### src/rtl/seg7_pkg.sv
// Shared constants for the seg7 scan driver: segment bit positions, the hex font
// and the brightness phase count.
package seg7_pkg;

  localparam int SEG_A  = 0;
  localparam int SEG_B  = 1;
  localparam int SEG_C  = 2;
  localparam int SEG_D  = 3;
  localparam int SEG_E  = 4;
  localparam int SEG_F  = 5;
  localparam int SEG_G  = 6;
  localparam int SEG_DP = 7;

  localparam int PHASES  = 16;
  localparam int PHASE_W = 4;

  // Entry n is the gfedcba pattern for nibble n (0-9, A, b, C, d, E, F).
  localparam logic [15:0][6:0] HEX_FONT = {
    7'h71, 7'h79, 7'h5E, 7'h39, 7'h7C, 7'h77, 7'h6F, 7'h7F,
    7'h07, 7'h7D, 7'h6D, 7'h66, 7'h4F, 7'h5B, 7'h06, 7'h3F
  };

endpackage

### src/rtl/seg7_font.sv
// Combinational hex nibble to 7-segment (gfedcba, active-high) lookup.
module seg7_font
  import seg7_pkg::*;
(
  input  logic [3:0] nibble,
  output logic [6:0] seg
);

  assign seg = HEX_FONT[nibble];

endmodule

### src/rtl/seg7_scan.sv
// Multiplexed N-digit common-anode 7-segment scan driver with brightness PWM,
// leading-zero blanking and tear-free per-frame input latching.
module seg7_scan
  import seg7_pkg::*;
#(
  parameter int DIGITS  = 4,
  parameter int SUB_DIV = 16
) (
  input  logic                  clk,
  input  logic                  reset,
  input  logic [4*DIGITS-1:0]   di,
  input  logic [8*DIGITS-1:0]   pixels,
  input  logic                  direct,
  input  logic [DIGITS-1:0]     dp,
  input  logic                  blank_lz,
  input  logic [3:0]            bright,
  output logic [7:0]            seg,
  output logic [DIGITS-1:0]     an,
  output logic                  frame
);

  localparam int SUB_W = $clog2(SUB_DIV);
  localparam int IDX_W = (DIGITS > 1) ? $clog2(DIGITS) : 1;

  logic [SUB_W-1:0]    sub_q, sub_d;
  logic [PHASE_W-1:0]  phase_q, phase_d;
  logic [IDX_W-1:0]    idx_q, idx_d;
  logic                load_pend_q, load_pend_d;

  logic [4*DIGITS-1:0] di_sh_q, di_sh_d;
  logic [8*DIGITS-1:0] pix_sh_q, pix_sh_d;
  logic [DIGITS-1:0]   dp_sh_q, dp_sh_d;
  logic                direct_sh_q, direct_sh_d;
  logic                blz_sh_q, blz_sh_d;

  logic [7:0]          seg_q, seg_d;
  logic [DIGITS-1:0]   an_q, an_d;
  logic                frame_q, frame_d;

  logic                sub_last, tick, idx_last, wrap, load;

  // NOTE: every signal driven from always_comb gets a default at the top of the
  // block, so no path leaves it unassigned and no latch is inferred.
  always_comb begin
    sub_d    = sub_q;
    phase_d  = phase_q;
    idx_d    = idx_q;
    sub_last = (sub_q == SUB_W'(SUB_DIV - 1));
    tick     = sub_last && (phase_q == PHASE_W'(PHASES - 1));
    idx_last = (idx_q == IDX_W'(DIGITS - 1));
    wrap     = tick && idx_last;
    if (sub_last) begin
      sub_d   = '0;
      phase_d = phase_q + 1'b1;
    end else begin
      sub_d = sub_q + 1'b1;
    end
    if (tick) begin
      idx_d = idx_last ? '0 : idx_q + 1'b1;
    end
  end

  // Inputs are captured once per frame (and right after reset) so a digit
  // never shows a half-updated word.
  always_comb begin
    load        = wrap || load_pend_q;
    load_pend_d = 1'b0;
    di_sh_d     = load ? di       : di_sh_q;
    pix_sh_d    = load ? pixels   : pix_sh_q;
    dp_sh_d     = load ? dp       : dp_sh_q;
    direct_sh_d = load ? direct   : direct_sh_q;
    blz_sh_d    = load ? blank_lz : blz_sh_q;
  end

  // On the load-pending cycle the shadows are still empty, so the guard cycle
  // shows the data being loaded instead.
  logic [4*DIGITS-1:0] src_di;
  logic [8*DIGITS-1:0] src_pix;
  logic [DIGITS-1:0]   src_dp;
  logic                src_direct, src_blz;

  assign src_di     = load_pend_q ? di       : di_sh_q;
  assign src_pix    = load_pend_q ? pixels   : pix_sh_q;
  assign src_dp     = load_pend_q ? dp       : dp_sh_q;
  assign src_direct = load_pend_q ? direct   : direct_sh_q;
  assign src_blz    = load_pend_q ? blank_lz : blz_sh_q;

  logic [3:0] nib;
  logic [7:0] pix;
  logic       dp_cur, blank_cur, all_zero;
  logic [6:0] font_seg;

  // Walk from the top digit down; all_zero means this nibble and all above are 0.
  always_comb begin
    nib       = '0;
    pix       = '0;
    dp_cur    = 1'b0;
    blank_cur = 1'b0;
    all_zero  = 1'b1;
    for (int i = DIGITS - 1; i >= 0; i--) begin
      all_zero = all_zero && (src_di[4*i +: 4] == 4'h0);
      if (idx_q == IDX_W'(i)) begin
        nib       = src_di[4*i +: 4];
        pix       = src_pix[8*i +: 8];
        dp_cur    = src_dp[i];
        blank_cur = src_blz && (i != 0) && all_zero;
      end
    end
  end

  seg7_font u_font (
    .nibble (nib),
    .seg    (font_seg)
  );

  logic lit;

  always_comb begin
    seg_d = '0;
    if (src_direct) begin
      seg_d = pix;
    end else begin
      seg_d[SEG_G:SEG_A] = blank_cur ? 7'h00 : font_seg;
      seg_d[SEG_DP]      = dp_cur;
    end
    lit = (phase_q <= bright) && !((phase_q == '0) && (sub_q == '0));
    an_d = '0;
    for (int i = 0; i < DIGITS; i++) begin
      an_d[i] = lit && (idx_q == IDX_W'(i));
    end
    frame_d = wrap;
  end

  // NOTE: state registers use non-blocking assignments so every flop samples
  // the pre-edge value of its inputs regardless of statement order.
  always_ff @(posedge clk) begin
    if (reset) begin
      sub_q       <= '0;
      phase_q     <= '0;
      idx_q       <= '0;
      load_pend_q <= 1'b1;
      di_sh_q     <= '0;
      pix_sh_q    <= '0;
      dp_sh_q     <= '0;
      direct_sh_q <= 1'b0;
      blz_sh_q    <= 1'b0;
      seg_q       <= '0;
      an_q        <= '0;
      frame_q     <= 1'b0;
    end else begin
      sub_q       <= sub_d;
      phase_q     <= phase_d;
      idx_q       <= idx_d;
      load_pend_q <= load_pend_d;
      di_sh_q     <= di_sh_d;
      pix_sh_q    <= pix_sh_d;
      dp_sh_q     <= dp_sh_d;
      direct_sh_q <= direct_sh_d;
      blz_sh_q    <= blz_sh_d;
      seg_q       <= seg_d;
      an_q        <= an_d;
      frame_q     <= frame_d;
    end
  end

  assign seg   = seg_q;
  assign an    = an_q;
  assign frame = frame_q;

endmodule

### config.mk
export PLATFORM = asap7
export DESIGN_NAME = seg7_scan
export DESIGN_NICKNAME = d
export VERILOG_FILES = /design/src/rtl/seg7_pkg.sv /design/src/rtl/seg7_font.sv /design/src/rtl/seg7_scan.sv
export SDC_FILE = /design/constraint.sdc
export NUM_CORES = 1
export LEC_CHECK = 0
export ABC_AREA = 1
export BUFFER_PORTS_ARGS = -buffer_cell BUFx2_ASAP7_75t_R
export CAP_MARGIN = 10
export CELL_PAD_IN_SITES_DETAIL_PLACEMENT = 0
export CELL_PAD_IN_SITES_GLOBAL_PLACEMENT = 1
export CORE_ASPECT_RATIO = 0.8
export CORE_MARGIN = 3
export CORE_UTILIZATION = 50
export CORNER = TC
export CTS_BUF_LIST = BUFx16f_ASAP7_75t_R
export CTS_CLUSTER_SIZE = 24
export DETAILED_ROUTE_END_ITERATION = 10
export HOLD_SLACK_MARGIN = 10.0
export PLACE_DENSITY = 0.9
export SYNTH_ARGS = -nofsm -noshare
export SYNTH_HDL_FRONTEND = slang
export SYNTH_SLANG_ARGS = --single-unit
### constraint.sdc
# times in ps, capacitances in fF
create_clock -name clk -period 860 [get_ports clk]
set_input_delay 43 -clock clk [delete_from_list [all_inputs] [get_ports clk]]
set_output_delay 43 -clock clk [all_outputs]
set_load 2 [all_outputs]
==> flow_metrics.env <==
export IMPL_yosysSeqAreaShare_pct=32.79
export IMPL_dp_hpwl_mm=1.150
export IMPL_fin_cells=688
export IMPL_finalPower_uw=294.6
export IMPL_diodes=0
export IMPL_postSynthAreaPerCell_um2=0.1252
export IMPL_syn2layout_area_growth_pct=10.70
export IMPL_leakage_nw=64.37
export IMPL_via_count=4870
export IMPL_finalCritPeriodShare_pct=64.33
export IMPL_finalSetupViolCount=0
export IMPL_grt_busiest_layer="M2"
export IMPL_fin_worst_skew_ps=4.020
export IMPL_internal_power_uw=213.9
export IMPL_ff2ff_path_depth=5
export IMPL_status="finished clean"
export IMPL_fmax_mhz=1808
export IMPL_wl_per_cell_um=2.163
export IMPL_p_clk_share_pct=40.5
export IMPL_cp_slowest_cell="NOR2x2"
export IMPL_die_w_um=19.17
export IMPL_h_tree_depth=3
export IMPL_synth_fp_nets=614
export IMPL_post_route_min_period_ps=553.2
export IMPL_synth_distinct_cells=35
export IMPL_grt_pass1_vias=4587
export IMPL_drv_slew=0
export IMPL_max_slew_margin_pct=17.27
export IMPL_cts_hold_buf=0
export IMPL_drt_initial_drc_count=142
export IMPL_fp_dieH_um=16.53
export IMPL_required_ps=894
export IMPL_setup_tns_ps=0
export IMPL_powerDensity_nw_per_um2=3836
export IMPL_m3_usage_pct=9.899
export IMPL_crit_arrival_ps=587
export IMPL_nets=667
export IMPL_drc=0
export IMPL_max_cap_violations=0
export IMPL_cts_reportedPaths_clkPinSlew_ps=12
export IMPL_rsz0062_at_grt="false"
export IMPL_swShare_pct=27.35
export IMPL_cts_made_buffers=9
export IMPL_drive_gt1_share_pct=37.58
export IMPL_worst_pin_slew_ps=264.7
export IMPL_cts_buffer_depth=2
export IMPL_power_frac_seq_pct=41.0
export IMPL_gp_congestion=0.5518
export IMPL_finish_utilization_pct=57.03
export IMPL_ir_worst_vdd_uv=1388
export IMPL_crit_path_start="load_pend_q"
export IMPL_start_util_pct=51.52
export IMPL_cts_setup_buffers=0
export IMPL_crit_family="buffers and inverters"
export IMPL_dp_cells=672
export IMPL_synth_area_leaders="DFFHQNx1 (33%), OA21x2 (12%), AOI21x1 (11%), NAND2x1 (7.1%), NOR2x1 (5.5%)"
export IMPL_root_buffer="BUFx16f"
export IMPL_hold_path_class="in -> reg"
export IMPL_ant_nets=0
export IMPL_cts_tree="done"
export IMPL_routed_wl_mm=1.488
export IMPL_cp_start_kind="flip-flop"
export IMPL_critPathKind="reg -> reg"
export IMPL_p_switching_uw=80.55
export IMPL_drt_pass1_iterations=4
export IMPL_cp_max_fo=63
export IMPL_crit_end="di_sh_q[9]"
export IMPL_die_area_um2=316.9
export IMPL_synth_cells=554
export IMPL_combPwrFrac_pct=18.5
export IMPL_r2r_start="load_pend_q"
export IMPL_clock_sinks=78
export IMPL_ys_warn_count=1
export IMPL_fillers=751
export IMPL_grt_overflow=0
export IMPL_endpoint_kind="flip-flop"
export IMPL_ys_ff_latch=78
export IMPL_netlist_area_um2=69.36
export IMPL_port_buffers=72
export IMPL_path_depth=5
export IMPL_hold_viol=0
export IMPL_slowest_delay_ps=144
export IMPL_io_pins=73
export IMPL_r2r_setup_slack_ps=307
export IMPL_coreArea_um2=134.6
export IMPL_via_per_inst=7.078
export IMPL_cp_cell_sequence="INVx3 -> NOR2x2 -> BUFx3 -> AOI21x1 -> OA21x2"
export IMPL_grt_max_degree=64
export IMPL_synth_largest_area_cell="DFFHQNx1"
export IMPL_insertion_delay_ps=48
export IMPL_grt_usage_pct=5.719
export IMPL_row_count=38
export IMPL_grt_pass1_wl_mm=2.351
export IMPL_cp_buffers_inverters=2
export IMPL_yosysTopAreaCellShare_pct=32.79
export IMPL_grt_use_m2_pct=12.45
export IMPL_cts_resized=0
export IMPL_grtUsagem4_pct=3.531
export IMPL_r2r_end="di_sh_q[9]"
[kinds of logic (layout without fill, tap and decap cells)]
logic type	Yosys count	count (layout)	synth area share [%]
compound gates	229	229	35.99
simple gates	165	165	22.51
buf+inv	82	140	8.703
flops	78	78	32.79
[per-layer routing]
layer  share of wire (%)  routed length (um)
M7                     0                   0
M6                     0                   0
M5                   4.9                  73
M4                    13                 186
M3                    43                 645
M2                    39                 581
[cells in the final DEF (no fill, tap or decap), drive strengths merged, types with 3 or more instances in the layout]
cell and instances:
OA21 79, BUF 84, OA211 13, OR2 3, OR3 11, AND2 24, AO21 30, OAI21 31
NAND3 5, AO22 3, AOI21 66, DFFHQN 78, AOI22 3, NAND2 62, AND3 6, NOR2 48
INV 56
[sequential cells by signal (all words and copies together) (netlist names)]
signal / count
phase_q: 4
sub_q: 4
di_sh_q: 16
idx_q: 2
direct_sh_q: 1
frame: 1
pix_sh_q: 32
load_pend_q: 1
dp_sh_q: 4
blz_sh_q: 1
seg: 8
an: 4
[per-stage QoR]
stage / area, um2 / hold WS (ps) / worst slack [ps]
after floorplan: 69.36 / 32.39 / 536.2
after global placement: 73.48 / 68.23 / 325.2
after detailed placement: 73.48 / 69.50 / 317.2
after CTS: 76.78 / 18.52 / 321.9
after global routing: 76.78 / 17.44 / 285.7
final: 76.78 / 19.48 / 306.8
[cells in the mapped netlist]
cell type   n
BUFx4f      6
AO21x1     30
OR3x1      11
AOI211x1    1
OAI21x1    31
BUFx6f      2
OAI22x1     1
NAND2x1    56
AND3x1      5
INVx1      42
AND4x1      2
INVx8       1
AOI21x1    66
OA211x2    13
AND3x2      1
OR2x2       3
NOR3x1      2
BUFx12f     4
BUFx3       3
NOR2x2      4
INVx2       1
NAND3x1     5
OR4x1       1
AND2x2     24
AOI22x1     3
AO22x1      3
OA22x2      2
BUFx2      18
NOR2x1     44
AND5x1      1
OA21x2     79
INVx3       4
NAND2x2     6
DFFHQNx1   78
INVx4       1
[cell type report]
class	instances	area (um2)	share of cell area, %
Tap cell	76	2.216	2.886
Timing Repair Buffer	75	5.511	7.178
Inverter	49	2.420	3.152
Clock buffer	9	2.887	3.760
Sequential cell	78	22.76	29.64
Clock inverter	7	0.4082	0.5317
Multi-Input combinational cell	394	40.58	52.85
[worst min-delay path by stage]
stage	slack, ps	endpoint	depth (start not counted)	startpoint
2_1_floorplan	32	load_pend_q	0	reset
3_3_place_gp	68	pix_sh_q[15]	2	pix_sh_q[15]
3_5_place_dp	70	pix_sh_q[15]	2	pix_sh_q[15]
4_1_cts	19	di_sh_q[2]	2	di[2]
5_1_grt	17	di_sh_q[2]	2	di[2]
6_report	19	di_sh_q[2]	2	di[2]
[power by group through the flow]
stage,combinational [mW],clock [mW],sequential [mW]
2_1_floorplan,0.0468,0,0.122
3_3_place_gp,0.0539,0,0.123
5_1_grt,0.0576,0.124,0.121
6_report,0.0544,0.119,0.121
3_5_place_dp,0.0546,0,0.123
4_1_cts,0.0548,0.120,0.121
Note: power is estimated with default switching activity, not from simulation.
